===== config.mk =====
export PLATFORM = ihp-sg13g2
export DESIGN_NAME = stream_gen_1d
export DESIGN_NICKNAME = d
export VERILOG_FILES = /design/src/rtl/stream_gen_1d.sv
export SDC_FILE = /design/constraint.sdc
export NUM_CORES = 1
export LEC_CHECK = 0
export BUFFER_PORTS_ARGS = -buffer_cell sg13g2_buf_2
export CORE_MARGIN = 20
export CORE_UTILIZATION = 45
export DETAILED_ROUTE_END_ITERATION = 6
export SYNTH_ARGS = -nofsm -noshare
export SYNTH_HDL_FRONTEND = slang
export SYNTH_SLANG_ARGS = --single-unit

===== constraint.sdc =====
create_clock -name clk -period 3.92 [get_ports clk]
set_clock_uncertainty 0.15 [all_clocks]
set_input_delay 0 -clock clk [delete_from_list [all_inputs] [get_ports clk]]
set_output_delay 0 -clock clk [all_outputs]
set_load 0.005 [all_outputs]

===== src/rtl/stream_gen_1d.sv =====
// Stream source: emits i_num beats of an arithmetic sequence on a valid/ready port.
// Optional STREAM_GEN_THROTTLE_EN inserts i_gap idle cycles after each non-last beat.
module stream_gen_1d #(
  parameter int DATA_WIDTH = 8,
  parameter int CNT_WIDTH  = 16
) (
  input  logic                  clk,
  input  logic                  reset,
  input  logic                  i_soft_reset,
  input  logic                  i_start,
  input  logic [CNT_WIDTH-1:0]  i_num,
  input  logic [DATA_WIDTH-1:0] i_init_dat,
  input  logic [DATA_WIDTH-1:0] i_step,
`ifdef STREAM_GEN_THROTTLE_EN
  input  logic [7:0]            i_gap,
`endif
  output logic [DATA_WIDTH-1:0] o_ot_dat,
  output logic                  o_ot_vld,
  input  logic                  i_ot_rdy,
  output logic                  o_idle,
  output logic                  o_done
);

`ifdef STREAM_GEN_THROTTLE_EN
  typedef enum logic [1:0] {IDLE, RUN, GAP, DONE} state_t;
`else
  typedef enum logic [1:0] {IDLE, RUN, DONE} state_t;
`endif

  localparam logic [CNT_WIDTH-1:0] CNT_ONE = CNT_WIDTH'(1);

  state_t                state, state_d;
  logic [CNT_WIDTH-1:0]  num_q, num_d;
  logic [CNT_WIDTH-1:0]  cnt_q, cnt_d;
  logic [DATA_WIDTH-1:0] step_q, step_d;
  logic [DATA_WIDTH-1:0] dat_q, dat_d;
  logic                  vld_q, vld_d;
`ifdef STREAM_GEN_THROTTLE_EN
  logic [7:0]            gap_q, gap_d;
  logic [7:0]            gcnt_q, gcnt_d;
`endif

  logic xfer;
  logic last;

  assign xfer = vld_q & i_ot_rdy;
  assign last = (cnt_q == (num_q - CNT_ONE));

  always_ff @(posedge clk) begin
    if (reset || i_soft_reset) begin
      state  <= IDLE;
      num_q  <= '0;
      cnt_q  <= '0;
      step_q <= '0;
      dat_q  <= '0;
      vld_q  <= 1'b0;
`ifdef STREAM_GEN_THROTTLE_EN
      gap_q  <= '0;
      gcnt_q <= '0;
`endif
    end else begin
      state  <= state_d;
      num_q  <= num_d;
      cnt_q  <= cnt_d;
      step_q <= step_d;
      dat_q  <= dat_d;
      vld_q  <= vld_d;
`ifdef STREAM_GEN_THROTTLE_EN
      gap_q  <= gap_d;
      gcnt_q <= gcnt_d;
`endif
    end
  end

  always_comb begin
    state_d = state;
    case (state)
      IDLE: begin
        if (i_start) state_d = (i_num != '0) ? RUN : DONE;
      end
      RUN: begin
        if (xfer) begin
          if (last) state_d = DONE;
`ifdef STREAM_GEN_THROTTLE_EN
          else if (gap_q != '0) state_d = GAP;
`endif
        end
      end
`ifdef STREAM_GEN_THROTTLE_EN
      GAP: begin
        if (gcnt_q <= 8'd1) state_d = RUN;
      end
`endif
      DONE:    state_d = IDLE;
      default: state_d = IDLE;
    endcase
  end

  // Next values for the registered datapath; vld/dat only move on a transfer,
  // which keeps them stable under backpressure.
  always_comb begin
    num_d  = num_q;
    cnt_d  = cnt_q;
    step_d = step_q;
    dat_d  = dat_q;
    vld_d  = vld_q;
`ifdef STREAM_GEN_THROTTLE_EN
    gap_d  = gap_q;
    gcnt_d = gcnt_q;
`endif
    case (state)
      IDLE: begin
        if (i_start) begin
          num_d  = i_num;
          step_d = i_step;
          dat_d  = i_init_dat;
          vld_d  = (i_num != '0);
          cnt_d  = '0;
`ifdef STREAM_GEN_THROTTLE_EN
          gap_d  = i_gap;
          gcnt_d = '0;
`endif
        end
      end
      RUN: begin
        if (xfer) begin
          if (last) begin
            vld_d = 1'b0;
          end else begin
            dat_d = dat_q + step_q;
            cnt_d = cnt_q + CNT_ONE;
`ifdef STREAM_GEN_THROTTLE_EN
            if (gap_q != '0) begin
              vld_d  = 1'b0;
              gcnt_d = gap_q;
            end
`endif
          end
        end
      end
`ifdef STREAM_GEN_THROTTLE_EN
      GAP: begin
        if (gcnt_q <= 8'd1) begin
          vld_d  = 1'b1;
          gcnt_d = '0;
        end else begin
          gcnt_d = gcnt_q - 8'd1;
        end
      end
`endif
      default: ;
    endcase
  end

  always_comb begin
    o_idle   = (state == IDLE);
    o_done   = (state == DONE);
    o_ot_vld = vld_q;
    o_ot_dat = dat_q;
  end

endmodule


===== ihp-sg13g2_excerpts/config.mk =====
# From ihp-sg13g2/config.mk (excerpt)
# The design's config.mk overrides what is set with ?=.
export DONT_USE_CELLS += \
sg13g2_lgcp_1 \
sg13g2_sighold \
sg13g2_slgcp_1 \
sg13g2_dfrbp_2
export CORE_MARGIN ?= 17.5
export PLACE_DENSITY ?= 0.65
export MIN_ROUTING_LAYER    ?= Metal2
export MAX_ROUTING_LAYER    ?= Metal5

===== ihp-sg13g2_excerpts/tech.lef =====
# From ihp-sg13g2/lef/sg13g2_tech.lef (excerpt)
LAYER Metal2
  TYPE ROUTING ;
  DIRECTION VERTICAL ;
  PITCH 0.48 ;
  WIDTH 0.20 ;
END Metal2
LAYER Metal3
  TYPE ROUTING ;
  DIRECTION HORIZONTAL ;
  PITCH 0.42 ;
  WIDTH 0.20 ;
END Metal3
LAYER Metal4
  TYPE ROUTING ;
  DIRECTION VERTICAL ;
  PITCH 0.48 ;
  WIDTH 0.20 ;
END Metal4
LAYER Metal5
  TYPE ROUTING ;
  DIRECTION HORIZONTAL ;
  PITCH 0.42 ;
  WIDTH 0.20 ;
END Metal5
# From ihp-sg13g2/lef/sg13g2_stdcell.lef (excerpt)
SITE CoreSite
  CLASS CORE ;
  SIZE 0.48 BY 3.78 ;
END CoreSite

===== ihp-sg13g2_excerpts/setRC.tcl =====
# From ihp-sg13g2/setRC.tcl (excerpt)
# Resistance in kohm and capacitance in pF, per um of wire. Final timing uses extracted values instead.
set_layer_rc -layer Metal2 -resistance 2.53519E-03 -capacitance 1.69121E-04
set_layer_rc -layer Metal3 -resistance 1.54329E-03 -capacitance 1.82832E-04
set_layer_rc -layer Metal4 -resistance 6.31424E-04 -capacitance 1.66454E-04
set_layer_rc -layer Metal5 -resistance 6.84051E-04 -capacitance 8.57431E-05
set_wire_rc -signal -resistance 2.07259E-03 -capacitance 1.73072E-04
set_wire_rc -clock -resistance 2.48603E-03 -capacitance 1.44812E-04

===== ihp-sg13g2_excerpts/cells.lib =====
/* Parts of the Liberty data used for synthesis and timing (excerpt, values as in the source). It
   holds, for a selection of cell families, the type with the most total area after synthesis (run
   1). Some cells of the worst setup path after synthesis (run 1) are included. Some of that path's
   arcs have their delay table, in full. Of an arc's conditions, only those that set its delay on
   the path are kept. The other tables are samples, cut to their first index points. Other cells,
   attributes and tables are omitted. */
/* ihp-sg13g2/lib/sg13g2_stdcell_typ_1p20V_25C.lib */
library (sg13g2_stdcell_typ_1p20V_25C) {
  delay_model : table_lookup;
  capacitive_load_unit (1,pf);
  leakage_power_unit : "1pW";
  time_unit : "1ns";
  voltage_unit : "1V";
  input_threshold_pct_fall : 50;
  input_threshold_pct_rise : 50;
  nom_temperature : 25;
  nom_voltage : 1.2;
  output_threshold_pct_fall : 50;
  output_threshold_pct_rise : 50;
  slew_lower_threshold_pct_fall : 20;
  slew_lower_threshold_pct_rise : 20;
  slew_upper_threshold_pct_fall : 80;
  slew_upper_threshold_pct_rise : 80;
  operating_conditions (sg13g2_stdcell_typ_1p20V_25C) {
    process : 1;
    temperature : 25;
    voltage : 1.2;
  }
  power_lut_template (POWER_7x7ds1) {
    variable_1 : input_transition_time;
    variable_2 : total_output_net_capacitance;
  }
  lu_table_template (TIMING_DELAY_7x7ds1) {
    variable_1 : input_net_transition;
    variable_2 : total_output_net_capacitance;
  }
  power_lut_template (passive_POWER_7x1ds1) {
    variable_1 : input_transition_time;
  }
  cell (sg13g2_a21oi_1) {
    area : 9.072;
    cell_leakage_power : 114.477;
    pin (Y) {
      direction : "output";
      function : "!((A1*A2)+B1)";
    }
    pin (A1) {
      direction : "input";
      capacitance : 0.00301392;
    }
    pin (A2) {
      direction : "input";
      capacitance : 0.00304949;
    }
    pin (B1) {
      direction : "input";
      capacitance : 0.00287829;
    }
  }
  cell (sg13g2_a221oi_1) {
    area : 14.5152;
    pin (Y) {
      direction : "output";
      function : "!((A1*A2)+(B1*B2)+C1)";
      timing () {
        related_pin : "B2";
        timing_sense : negative_unate;
        timing_type : combinational;
        when : "(A1 * !A2 * B1 * !C1)";
        cell_rise (TIMING_DELAY_7x7ds1) {
          index_1 ("0.0186, 0.0966, 0.174, 0.3294, 0.6408, 1.263, 2.5074");
          index_2 ("0.001, 0.0234, 0.039, 0.0648, 0.108, 0.18, 0.3");
          values ( \
            "0.107336, 0.3069, 0.444153, 0.670791, 1.05023, 1.68157, 2.73412", \
            "0.136267, 0.33759, 0.475176, 0.70241, 1.08132, 1.71433, 2.76564", \
            "0.157489, 0.364341, 0.502094, 0.729024, 1.10886, 1.74051, 2.79396", \
            "0.190059, 0.415989, 0.55627, 0.784059, 1.16386, 1.79589, 2.8489", \
            "0.23475, 0.5061, 0.657984, 0.894278, 1.27707, 1.90975, 2.9628", \
            "0.292029, 0.639331, 0.81966, 1.08393, 1.48967, 2.13348, 3.18669", \
            "0.375875, 0.83052, 1.06028, 1.38107, 1.84952, 2.54799, 3.6347" \
          );
        }
      }
    }
    pin (A1) {
      direction : "input";
      capacitance : 0.00296655;
    }
    pin (A2) {
      direction : "input";
      capacitance : 0.00300247;
    }
    pin (B1) {
      direction : "input";
      capacitance : 0.00292453;
    }
    pin (B2) {
      direction : "input";
      capacitance : 0.00302059;
    }
    pin (C1) {
      direction : "input";
      capacitance : 0.0028559;
    }
  }
  cell (sg13g2_and4_1) {
    area : 14.5152;
    pin (X) {
      direction : "output";
      function : "(A*B*C*D)";
      timing () {
        related_pin : "B";
        timing_sense : positive_unate;
        timing_type : combinational;
        cell_rise (TIMING_DELAY_7x7ds1) {
          index_1 ("0.0186, 0.0966, 0.174, 0.3294, 0.6408, 1.263, 2.5074");
          index_2 ("0.001, 0.0234, 0.039, 0.0648, 0.108, 0.18, 0.3");
          values ( \
            "0.127583, 0.210797, 0.255763, 0.328406, 0.44857, 0.647727, 0.979931", \
            "0.157046, 0.240545, 0.285983, 0.35858, 0.478557, 0.678141, 1.0117", \
            "0.18056, 0.26552, 0.311143, 0.383898, 0.504006, 0.703886, 1.036", \
            "0.217087, 0.304998, 0.350972, 0.42413, 0.544678, 0.744496, 1.07682", \
            "0.270831, 0.3647, 0.411112, 0.48413, 0.604255, 0.804193, 1.13718", \
            "0.345623, 0.453648, 0.501508, 0.574126, 0.69408, 0.894551, 1.22651", \
            "0.453219, 0.583462, 0.636456, 0.712449, 0.833553, 1.03429, 1.36555" \
          );
        }
      }
    }
    pin (A) {
      direction : "input";
      capacitance : 0.00236977;
    }
    pin (B) {
      direction : "input";
      capacitance : 0.00249579;
    }
    pin (C) {
      direction : "input";
      capacitance : 0.00249119;
    }
    pin (D) {
      direction : "input";
      capacitance : 0.00249915;
    }
  }
  cell (sg13g2_buf_2) {
    area : 9.072;
    pin (X) {
      direction : "output";
      function : "A";
      timing () {
        related_pin : "A";
        timing_sense : positive_unate;
        timing_type : combinational;
        cell_rise (TIMING_DELAY_7x7ds1) {
          index_1 ("0.0186, 0.0966, 0.174, 0.3294, 0.6408, 1.263, 2.5074");
          index_2 ("0.001, 0.0468, 0.078, 0.1296, 0.216, 0.36, 0.6");
          values ( \
            "0.0560683, 0.126202, 0.169967, 0.241918, 0.362315, 0.562233, 0.895548", \
            "0.0935084, 0.164723, 0.20844, 0.280341, 0.400506, 0.601202, 0.934418", \
            "0.117733, 0.190429, 0.234213, 0.306203, 0.42641, 0.626761, 0.960431", \
            "0.152792, 0.229717, 0.272788, 0.344359, 0.46425, 0.664215, 0.997503", \
            "0.200937, 0.287749, 0.330368, 0.401223, 0.520785, 0.719891, 1.05289", \
            "0.26609, 0.368462, 0.411913, 0.48229, 0.601108, 0.800279, 1.13212", \
            "0.354724, 0.48041, 0.528316, 0.600564, 0.719995, 0.917843, 1.24889" \
          );
        }
      }
    }
    pin (A) {
      direction : "input";
      capacitance : 0.00261926;
    }
  }
  cell (sg13g2_dfrbpq_1) {
    area : 48.9888;
    cell_leakage_power : 510.516;
    pin (Q) {
      direction : "output";
      function : "IQ";
    }
    pin (CLK) {
      direction : "input";
      capacitance : 0.00276968;
      internal_power () {
        rise_power (passive_POWER_7x1ds1) {
          index_1 ("0.0186, 0.0966");
          values ( \
            "0.0110468, 0.0106605" \
          );
        }
      }
    }
    pin (D) {
      direction : "input";
      capacitance : 0.00141962;
    }
    pin (RESET_B) {
      direction : "input";
      capacitance : 0.00508666;
    }
    ff (IQ,IQN) {
      clear : "RESET_B'";
      clocked_on : "CLK";
      next_state : "D";
    }
  }
  cell (sg13g2_nand2_1) {
    area : 7.2576;
    cell_leakage_power : 81.2456;
    pin (Y) {
      direction : "output";
      function : "!(A*B)";
      internal_power () {
        related_pin : "B";
        rise_power (POWER_7x7ds1) {
          index_1 ("0.0186, 0.0966");
          index_2 ("0.001, 0.0234, 0.039");
          values ( \
            "0.00191815, 0.00206323, 0.00203896", \
            "0.00176814, 0.00192937, 0.00193448" \
          );
        }
      }
    }
    pin (A) {
      direction : "input";
      capacitance : 0.00288593;
    }
    pin (B) {
      direction : "input";
      capacitance : 0.00297812;
    }
  }
}

# Word level (Yosys, flattened, before mapping)
# Index checks and enable logic that the tools add are counted.
[word_totals]
out_inout_bits = 11
wordCells = 42
in_bits = 37
regBits = 51
[op_classes]
n_reduce_logical = 8
n_bitwise = 1
addsub = 3
mux = 17
eq_ne = 7
[op_table]
columns = ["op", "count"]
rows = [
  ["$mux W16", 3],
  ["$pmux W16 S2", 1],
  ["$mux W8", 3],
  ["$add A16 B1 Y16 const B", 1],
  ["$eq A16 B16 Y1", 1],
  ["$pmux W8 S2", 1],
  ["$reduce_bool A16 Y1", 1],
  ["$sub A16 B1 Y16 const B", 1],
  ["$add A8 B8 Y8", 1],
  ["$mux W2", 4],
  ["$ne A2 B2 Y1 const B", 4],
  ["$reduce_and A4 Y1", 2],
  ["$pmux W2 S2", 1],
  ["$mux W1", 3],
  ["$reduce_and A3 Y1", 1],
  ["$eq A2 B1 Y1 const B", 1],
  ["$eq A2 B2 Y1 const B", 1],
  ["$logic_not A2 Y1", 1],
  ["$pmux W1 S2", 1],
  ["$reduce_and A2 Y1", 1],
  ["$reduce_bool A2 Y1", 1],
  ["$and A1 B1 Y1", 1],
  ["$logic_or A1 B1 Y1", 1],
]

# Depth between registers and ports, before layout
# Gate-level depths: netlist (run 1).
[logic_depth]
depth_word = 5
ltp_mapped = 11
ltp_nobuf = 8

# Worst setup path before layout (run 1)
# OpenSTA, ideal clock, no wires.
[synth_path]
path_kind = "register -> register"
from = "reg num_q[0]"
to = "reg dat_q[4], in the netlist o_ot_dat[4]"
setup_time_ns = 0.126
path_buffers = 3
slack_ns = 2.087
arrival_ns = 1.557
synth_period_minus_slack_ns = 1.833
path_stages_with_launch = 12
t_required_ns = 3.644
path_cell_list = "dfrbpq_1 -> buf_4 -> nor4_2 -> nand2_2 -> or3_1 -> a221oi_1 -> and4_1 -> a21o_1 -> buf_2 -> buf_8 -> o21ai_1 -> a21oi_1"
[synth_via]
elab_chain_cells = 4
[synth_rtl]
columns = ["element", "line_no", "source"]
rows = [
  ["from (decl)", "33", "logic [CNT_WIDTH-1:0] num_q, num_d;"],
  ["from (signal assigned)", "63", "num_q <= num_d;"],
  ["$sub A16 B1 Y16", "47", "assign last = (cnt_q == (num_q - CNT_ONE));"],
  ["$eq A16 B16 Y1", "47", ""],
  ["$ne A2 B2 Y1 (no line)", "n/a", ""],
  ["$reduce_and A4 Y1 (no line)", "n/a", ""],
  ["to (signal assigned)", "66", "dat_q <= dat_d;"],
  ["to (decl)", "36", "logic [DATA_WIDTH-1:0] dat_q, dat_d;"],
]
# Every way passes these cells.
# A chain may end at the register's enable or synchronous reset.

# Final worst setup path (run 1)
[layout_path]
from = "reg num_q[0]"
to = "reg state[0]"
[layout_via]
elab_chain_cells = 4
[layout_rtl]
columns = ["element", "line_no", "source"]
rows = [
  ["$sub A16 B1 Y16", "47", ""],
  ["$eq A16 B16 Y1", "47", ""],
  ["$ne A2 B2 Y1 (no line)", "n/a", ""],
  ["$reduce_and A3 Y1 (no line)", "n/a", ""],
  ["to (signal assigned)", "62", "state <= state_d;"],
  ["to (decl)", "32", "state_t state, state_d;"],
]
# Every way passes these cells.

# Use of the excerpt's cells after synthesis (run 1)
[synth_cell_usage]
columns = ["cell", "count", "area_um2"]
rows = [
  ["dfrbpq_1", 51, 2498.4],
  ["nand2_1", 83, 602.4],
  ["a21oi_1", 50, 453.6],
  ["a221oi_1", 3, 43.5],
  ["and4_1", 2, 29.0],
  ["buf_2", 2, 18.1],
  ["other types (27)", 285, 2967.7],
  ["all cells", 476, 6612.8],
]

# Slew, load and delay along the worst setup path after synthesis (run 1)
# OpenSTA, ideal clock, no wires.
[synth_launch]
path_kind = "register -> register"
launch_clk_at_ns = 0.0000
[synth_arcs]
columns = ["cell", "pins", "edge_in_out", "in_slew_ns", "load_cap_pF", "arc_delay_ns"]
rows = [
  ["dfrbpq_1", "CLK -> Q", "rise -> fall", 0.0000, 0.0036, 0.1515],
  ["buf_4", "A -> X", "fall -> fall", 0.0218, 0.0224, 0.0789],
  ["nor4_2", "A -> Y", "fall -> rise", 0.0321, 0.0226, 0.2454],
  ["nand2_2", "A -> Y", "rise -> fall", 0.2487, 0.0184, 0.1309],
  ["or3_1", "A -> X", "fall -> fall", 0.1022, 0.0030, 0.1679],
  ["a221oi_1", "B2 -> Y", "fall -> rise", 0.0344, 0.0056, 0.1546],
  ["and4_1", "B -> X", "rise -> rise", 0.1400, 0.0060, 0.1888],
  ["a21o_1", "A2 -> X", "rise -> rise", 0.0516, 0.0027, 0.1040],
  ["buf_2", "A -> X", "rise -> rise", 0.0281, 0.0340, 0.1113],
  ["buf_8", "A -> X", "rise -> rise", 0.0794, 0.0337, 0.0983],
  ["o21ai_1", "A1 -> Y", "rise -> fall", 0.0328, 0.0030, 0.0598],
  ["a21oi_1", "A2 -> Y", "fall -> rise", 0.0414, 0.0014, 0.0656],
]
[synth_path_end]
arrival_ns = 1.5570
t_required_ns = 3.6438
slack_ns = 2.0868

==> impl_results.md, run 1 <==
* Outcome: complete, no violations
* Row count at 31
* H-Tree Depth at 3
* Clock Latency Late Sink at 0.24 ns
* PD cells at 131.0 nW/µm²
* Switch Pwr at 0.2023 mW
* Final setup violation count at 0
* Routed Antenna Nets at 0
* Final Max Tran Viols at 0
* Via-to-Cell Ratio at 5.763
* Final worst-path cycle share at 66.97%
* Worst path bufs/invs at 2
* Slew headroom at 84.86%
* CP arrival at 2.60 ns
* Gr ovfl total at 0
* Combinational power share at 12.9%
* Worst EP required at 3.89 ns
* First-pass GRT wire length at 22,180 µm
* Fin. Hold Viols at 0
* 1st-pass router iterations at 4
* WL per Instance at 22.00 µm
* Die Wd at 161.2 µm
* Max-fanout violation count at 0
* Detail Placement HPWL at 10,440 µm
* Drt total wl at 13,750 µm
* Total Nets Final at 659
* Final Util at 57.95%
* Leak Pwr at 411.3 nW
* Core ar. at 14,170 µm²
* Tap cells at 0
* Crit-path cells: nor4_2 > nand3_1 > nor4_2 > nand4_1 > nand4_1 > nand4_1 > buf_1 > o21ai_1 > a21oi_1 > dlygate4sd3_1
* Die height at 161.2 µm
* Switching part of the total at 18.81%
* Worst path top cell family by delay: simple AND/OR/NAND/NOR gates
* Initial antenna violation count at 0
* Clk network pwr share at 19.8%
* Yosys reg bits at 51
* Peak supply drop at 0.001835 V
* Critical setup path kind: reg -> reg
* Vias in the first global route at 3,623
* Average cell area after synthesis at 13.89 µm²
* Clk slew on worst S/H paths at 0.05 ns
* # IOs at 48
* Ant diodes at 0
* CTS Root Cell: buf_4
* Synth-to-Final Area Change at 24.20%
* Int Pwr at 0.8730 mW
* GRT Util Overall at 7.329%
* Commonest non-fill, non-tap cells in the layout: nand2_1, dfrbpq_1, tiehi
* Hold crit path type: in -> reg
* Iteration-0 DRC Markers at 227
* Routability cong. at 0.5122
* Largest net degree at the start of global routing at 9
* DRC at 0
* Clock period minus worst slack at 2.625 ns
* Via count at 3,602
* Count of port buffers added during placement at 47
* Critical path peak fanout at 8
* Num Clock Sinks at 51
* Warnings from Yosys at 1
* Largest stage delay, worst path at 0.38 ns
* Least-Margin Pin Slew at 0.3795 ns
* Share of layout cells above drive strength 1 at 11.04%
* Die Area at 26,000 µm²
* # fillers at 785
* Crit path top cell by count: nand4_1
* RSZ-0062 raised after global routing: no
* Max stage delay cell, worst path: dlygate4sd3_1
* CTS buffer count at 9
* Cells after Synth at 476
* Cell Area, Synth at 6613 µm²
* CTS tree: done
* Worst setup SP type: register
* Worst setup EP type: register
* Initial core utilization at 46.66%
* Share of total power in sequential cells at 67.4%
* Post-synth top flop: dfrbpq_1
* Setup TNS at 0 ns
* Deepest clock path buffer count at 2
* Maximum clock rate at 380.9 MHz
* Yosys cell types at 33
* Maxcap violations at 0
* Commonest non-fill, non-tap cell in the layout: nand2_1
* Sequential area share after synthesis at 37.78%
* Total Power at 1.076 mW
area by class of cell:
class | count | area [µm²] | area share [%]
multi-input cells | 367 | 3674 | 44.73
inverters | 16 | 87.09 | 1.060
tie cells | 51 | 370.1 | 4.506
flip-flops and latches | 51 | 2498 | 30.42
repair buffers | 126 | 1426 | 17.36
clock inverters | 5 | 27.22 | 0.3313
clock buffers | 9 | 130.6 | 1.590
cells in the mapped netlist, drive strengths merged (15+ instances only):
library cell   n  area (µm²)
nand2         84       613.3
a21oi         59       584.2
dfrbpq        51        2498
buf           41       346.6
nor2          30       217.7
o21ai         27       244.9
nand3         19       172.4
a22oi         17       184.4
inv           16       87.09
mux2          16       290.3
xnor2         15       217.7
logic make-up (layout without fill, tap and decap cells):
logic type / count (synthesis) / after routing / synth area share, %
AO/OA/AOI/OAI: 111 / 111 / 16.95
flip-flops: 51 / 51 / 37.78
multiplexers: 16 / 16 / 4.390
other: 1 / 51 / 0.1098
AND/OR/NAND/NOR: 221 / 221 / 30.04
buffers and inverters: 57 / 156 / 6.558
XOR/XNOR: 19 / 19 / 4.171
path summary, 6_finish.rpt:
check / from / endpoint / slack [ns] / cells past startpoint
min: i_step[0] / step_q[0] / 0.15 / 4
min reg2reg: step_q[2] / step_q[2] / 0.17 / 2
max: num_q[0] / state[0] / 1.29 / 10
max reg2reg: num_q[0] / state[0] / 1.29 / 10
stage by stage:
step / instance area, µm² / setup slack, ns / cells / hold slack, ns
2_1_floorplan: 6976 / 2.087 / 526 / -0.04912
3_3_place_gp: 7288 / 1.727 / 564 / 0.02083
3_5_place_dp: 7288 / 1.653 / 564 / 0.02903
4_1_cts: 8214 / 1.296 / 625 / 0.1338
5_1_grt: 8214 / 1.042 / 625 / 0.1346
6_report: 8214 / 1.295 / 625 / 0.1495
registers in the layout, summed over array words and instances, names as in the netlist:
register / cells
cnt_q: 16
num_q: 16
o_ot_dat: 8
step_q: 8
state: 2
o_ot_vld: 1
tightest hold or removal path: cells and delay by family:
family,cells,cell delay (ns)
AOI/OAI and AO/OA,1,0.05
and+or+nand+nor,1,0.03
buffers and inverters,2,0.43
power by group through the flow:
stage / sequential [mW] / clock [mW] / combinational [mW]
final: 0.725 / 0.213 / 0.138
after global routing: 0.725 / 0.241 / 0.153
after CTS: 0.724 / 0.223 / 0.137
after detailed placement: 0.735 / 0 / 0.109
after global placement: 0.735 / 0 / 0.107
after floorplan: 0.731 / 0 / 0.0785
per-layer routing:
metal   GRT usage, %  wire length (µm)
Metal2         18.76              7482
Metal3         11.41              5929
Metal4       0.01753               336
Metal5             0                 0
repair_timing:
item                       CTS  global route
hold buffers                47             0
setup buffers                0             0
hold endpoints to repair    36             0
setup endpoints to repair    0             0
gates resized for setup      0             0
Note: power is estimated with default switching activity, not from simulation.
==> run 2, diff against run 1 <==
- ABC_AREA: not set -> 1
- clock period: 3.92 -> 2.7 ns (I/O delays scaled with it)
==> impl_results.md, run 2 <==
* Slew headroom at 85.33%
* Synth-to-Final Area Change at 23.34%
* Leak Pwr at 375.8 nW
* Yosys cell types at 28
* Final worst-path cycle share at 92.99%
* DRC at 0
* Largest stage delay, worst path at 0.31 ns
* Gr ovfl total at 0
* CP arrival at 2.47 ns
* Final Max Tran Viols at 0
* Routed Antenna Nets at 0
* WL per Instance at 20.38 µm
* Die Area at 25,290 µm²
* CTS Root Cell: buf_4
* Clock Latency Late Sink at 0.23 ns
* Core ar. at 13,440 µm²
* Drt total wl at 13,050 µm
* Hold crit path type: in -> reg
* 1st-pass router iterations at 4
* Clk slew on worst S/H paths at 0.05 ns
* Worst path bufs/invs at 3
* # fillers at 809
* Initial antenna violation count at 0
* Outcome: complete, no violations
* Critical setup path kind: reg -> reg
* Total Nets Final at 674
* Average cell area after synthesis at 13.17 µm²
* Maximum clock rate at 398.3 MHz
* Die height at 159.0 µm
* Initial core utilization at 47.41%
* H-Tree Depth at 3
* # IOs at 48
* Worst path top cell family by delay: simple AND/OR/NAND/NOR gates
* Count leader, synth: nand2_1
* Yosys reg bits at 51
* Vias in the first global route at 3,552
* Num Clock Sinks at 51
* Via-to-Cell Ratio at 5.427
* Count of port buffers added during placement at 47
* Final setup violation count at 0
* Fin. Hold Viols at 0
* Die Wd at 159.0 µm
* PD cells at 210.1 nW/µm²
* Deepest clock path buffer count at 2
* Worst setup SP type: register
* Iteration-0 DRC Markers at 157
* Cells after Synth at 484
* Hold WS at 0.02005 ns
* Row count at 30
* Area contributors post-synth: dfrbpq_1, nand2_1, nor2_2
* Routability cong. at 0.5193
* Crit-path cells: nor2_2 > nand4_1 > buf_2 > nor4_2 > nand4_1 > nor2_2 > nand3_1 > nand2_1 > nand2_2 > nand2_1 > nor2_1 > nand3_1 > nand3_1 > inv_8 > buf_1 > nor2_2 > nor2_2
* Regs by FF count: cnt_q (16), num_q (16)
* GRT Util Overall at 7.131%
* Largest net degree at the start of global routing at 9
* Crit path top cell by count: nor2_2
* Sequential area share after synthesis at 39.20%
* Commonest non-fill, non-tap cells in the layout: nand2_1, inv_1, dfrbpq_1, tiehi, buf_2
* Synth top area share at 39.20%
* CTS buffer count at 9
* Warnings from Yosys at 1
* Post-synth top flop: dfrbpq_1
* Max-fanout violation count at 0
* Critical path peak fanout at 6
* Commonest non-fill, non-tap cell in the layout: nand2_1
* Max stage delay cell, worst path: nand3_1
* Clock period minus worst slack at 2.511 ns
* Cell taking the most area after synthesis: dfrbpq_1
* Post-synth top cells: nand2_1, dfrbpq_1, inv_1
* Via count at 3,473
* Detail Placement HPWL at 10,130 µm
* First-pass GRT wire length at 21,360 µm
* Ant diodes at 0
* Worst EP required at 2.66 ns
* Maxcap violations at 0
* Worst setup EP type: register
* Least-Margin Pin Slew at 0.3677 ns
* Total Power at 1.651 mW
* Cell Area, Synth at 6374 µm²
* CTS tree: done
* Peak supply drop at 0.005353 V
* Final std cells w/o fill at 640
* Share of layout cells above drive strength 1 at 17.03%
* Tap cells at 0
* DP Cell Count at 587
[run 2: changes by cell type after synthesis, sizes merged, moves of 12 or more]
cell / before / now
nand4: 9 / 27
a22oi: 17 / 4
mux2: 16 / 0
a21oi: 59 / 41
buf: 41 / 26
or4: 12 / 0
nor2: 30 / 64
inv: 16 / 48
nand2: 84 / 111
nand3: 19 / 32
[run 2: kinds of logic after synthesis]
| logic type | Yosys count | synth area share, % |
|---|---|---|
| XOR/XNOR | 19 | 4.327 |
| AND/OR/NAND/NOR | 262 | 36.12 |
| buffers and inverters | 74 | 9.166 |
| other | 1 | 0.1139 |
| AO/OA/AOI/OAI | 77 | 11.07 |
| flip-flops | 51 | 39.20 |
[run 2: path summary, 6_finish.rpt]
kind                                     from          end  slack (ns)  depth (start not counted)
worst min register to register      step_q[7]    step_q[7]        0.16                          2
worst min-delay path            i_init_dat[7]  o_ot_dat[7]        0.02                          6
worst max-delay path                 num_q[1]    cnt_q[12]        0.19                         17
worst max register to register       num_q[1]    cnt_q[12]        0.19                         17
[run 2: routing by layer]
layer	track usage [%]	part of all wire (%)	wire length [µm]
Metal3	10.41	41	5380
Metal4	0	3.6	472
Metal5	0	0	0
Metal2	19.17	55	7192
[run 2: worst register-to-register path, stage by stage, from the launching register on]
cell and delay (ns):
dfrbpq_1 0.22, nor2_2 0.10, nand4_1 0.12, buf_2 0.11
nor4_2 0.14, nand4_1 0.26, nor2_2 0.12, nand3_1 0.17
nand2_1 0.09, nand2_2 0.06, nand2_1 0.04, nor2_1 0.04
nand3_1 0.06, nand3_1 0.31, inv_8 0.07, buf_1 0.20
nor2_2 0.07, nor2_2 0.06
[run 2: layout make-up]
cell class	instances	area [µm²]	area share, %
clock buffer	9	130.6	1.662
timing repair buffer	118	1276	16.22
sequential	51	2498	31.78
tie	51	370.1	4.708
multi-input combinational	358	3284	41.77
inverter	48	275.8	3.508
clock inverter	5	27.22	0.3462
[run 2: power breakdown]
part	switching (mW)	internal [mW]	total (mW)
clock network	0.171	0.129	0.300
logic	0.148	0.126	0.274
registers	0.0204	1.06	1.08
total	0.340	1.31	1.65
[run 2: timing repair]
action / in CTS / in global routing
hold buffers: 36 / 0
endpoints found under the setup margin: 0 / 20
endpoints found under the hold margin: 34 / 0
setup buffers: 0 / 3
gates resized for setup: 0 / 1
[run 2: metrics by stage]
step	TNS, ns	utilization [%]	area, µm²	worst slack, ns
2_1_floorplan	0	-	6737	0.6950
3_3_place_gp	0	52.74	7091	0.2733
3_5_place_dp	0	52.74	7091	0.2153
4_1_cts	0	58.29	7836	0.1785
5_1_grt	-0.01323	58.48	7862	-0.007229
6_report	0	58.48	7862	0.1892
==> run 3, diff against run 2 <==
- CORE_UTILIZATION: 45 -> 41
- clock period: 2.7 -> 3.15 ns (I/O delays scaled with it)
==> impl_results.md, run 3 (same netlist as run 2, synthesis figures left out) <==
* # IOs at 48
* Iteration-0 DRC Markers at 172
* Hold crit path type: in -> reg
* H-Tree Depth at 3
* Deepest clock path buffer count at 2
* Worst path top cell family by delay: simple AND/OR/NAND/NOR gates
* Setup TNS at 0 ns
* CP arrival at 2.74 ns
* Commonest non-fill, non-tap cells in the layout: nand2_1, inv_1, dfrbpq_1, tiehi, buf_2
* Via-to-Cell Ratio at 5.352
* Ant diodes at 0
* Clk slew on worst S/H paths at 0.05 ns
* DRC at 0
* Gr ovfl total at 0
* Maxcap violations at 0
* Least-Margin Pin Slew at 0.4041 ns
* Worst flop-to-flop path endpoint: o_ot_dat[1]
* Clock Latency Late Sink at 0.23 ns
* Max stage delay cell, worst path: dlygate4sd3_1
* Commonest non-fill, non-tap cell in the layout: nand2_1
* Multi-input logic area at 3284 µm²
* Total Power at 1.409 mW
* Metal2 wire length at 7319 µm
* Worst r2r path cells at 15
* Postcts setup bufs at 0
* Num Clock Sinks at 51
* Final setup violation count at 0
* Critical setup path kind: reg -> reg
* GRT Util Overall at 6.789%
* Die Area at 27,120 µm²
* Worst EP required at 3.12 ns
* PD cells at 180.9 nW/µm²
* CTS buffer count at 9
* Total Nets Final at 665
* Worst setup EP type: register
* Core ar. at 15,040 µm²
* Die height at 164.7 µm
* Hold WS at 0.005847 ns
* Peak supply drop at 0.003117 V
* Routed Antenna Nets at 0
* Crit path top cell by count: nand3_1
* Row count at 32
* Via count at 3,377
* 1st-pass router iterations at 4
* Leak Pwr at 480.6 nW
* Min-delay src: i_start
* FF-to-FF Start: num_q[1]
* WHS Endpoint: num_q[15]
* Max-fanout violation count at 0
* WL per Instance at 20.83 µm
* Count of port buffers added during placement at 47
* Synth-to-Final Area Change at 22.20%
* Routability cong. at 0.5347
* CTS tree: done
* Routed wl Metal3 at 5293 µm
* Hold Path Stages at 4
* Crit-path cells: nor2_2 > nand4_1 > nor4_2 > nand4_1 > nor2_2 > nand3_1 > nand3_1 > nand3_1 > nor2_1 > nand3_1 > buf_1 > nand4_1 > nand2_1 > dlygate4sd3_1 > nor2_2
* Slew headroom at 83.88%
* Share of layout cells above drive strength 1 at 16.64%
* Tap cells at 0
* CTS Root Cell: buf_4
* Clock period minus worst slack at 2.765 ns
* Maximum clock rate at 361.7 MHz
* Outcome: complete, no violations
* Worst setup SP type: register
* Final Max Tran Viols at 0
* Vias in the first global route at 3,296
* Largest net degree at the start of global routing at 9
* Critical path depth at 15
* Largest stage delay, worst path at 0.39 ns
* Worst path bufs/invs at 2
* Final worst-path cycle share at 87.78%
* RSZ-0062 raised after global routing: no
* Initial core utilization at 42.39%
* Die Wd at 164.7 µm
* Regs by FF count: cnt_q (16), num_q (16)
* Flop2flop setup slack at 0.39 ns
* Detail Placement HPWL at 10,330 µm
* Critical path peak fanout at 8
* Metal4 WL at 528 µm
* Sequential Area at 2498 µm²
* Initial antenna violation count at 0
* First-pass GRT wire length at 20,910 µm
* # fillers at 919
* Fin. Hold Viols at 0
* Drt total wl at 13,140 µm
-- run 3: cell types whose count changed in the layout (fill, tap and decap cells not counted) --
| cell | change |
|---|---|
| buf_1 | -5 |
| buf_2 | -4 |
-- run 3: worst max-delay path by stage --
stage,startpoint,end
6_report,num_q[1],o_ot_dat[1]
5_1_grt,num_q[1],o_ot_dat[1]
4_1_cts,num_q[1],o_ot_dat[1]
3_5_place_dp,num_q[1],cnt_q[2]
3_3_place_gp,num_q[1],cnt_q[3]
2_1_floorplan,num_q[1],cnt_q[1]
-- run 3: final cells by class --
| type | count | share of cell area, % |
|---|---|---|
| tie cells | 51 | 4.752 |
| multi-input cells | 358 | 42.16 |
| repair buffers | 109 | 15.44 |
| inverters | 48 | 3.541 |
| clock buffers | 9 | 1.677 |
| flip-flops and latches | 51 | 32.08 |
| clock inverters | 5 | 0.3494 |
-- run 3: worst register-to-register path, delay by kind of cell, from the launching register on --
kind / cells / stage delay [ns]
simple gates: 13 / 1.68
buf+inv: 2 / 0.58
flops: 1 / 0.22
-- run 3: power breakdown --
part	total [mW]	switching, mW	internal, mW
clock network	0.258	0.147	0.110
logic	0.228	0.124	0.104
registers	0.923	0.0177	0.905
total	1.41	0.288	1.12
-- run 3: stage by stage --
step / area (µm²) / utilization (%) / worst slack, ns / cells
5_1_grt: 7789 / 51.80 / 0.1598 / 631
3_5_place_dp: 7044 / 46.84 / 0.5001 / 581
4_1_cts: 7789 / 51.80 / 0.4448 / 631
6_report: 7789 / 51.80 / 0.3850 / 631
2_1_floorplan: 6737 / - / 1.145 / 534
3_3_place_gp: 7044 / 46.84 / 0.5979 / 581
-- run 3: repair_timing --
item,CTS,global route
hold endpoints to repair,34,0
resized for setup,0,0
hold buffers,36,0
-- run 3: per-layer routing --
metal	vias up	track usage (%)	part of all wire, %
Metal1	1865	-	-
Metal2	1449	18.22	56
Metal3	63	9.911	40
Metal4	0	0	4.0
Metal5	-	0	0
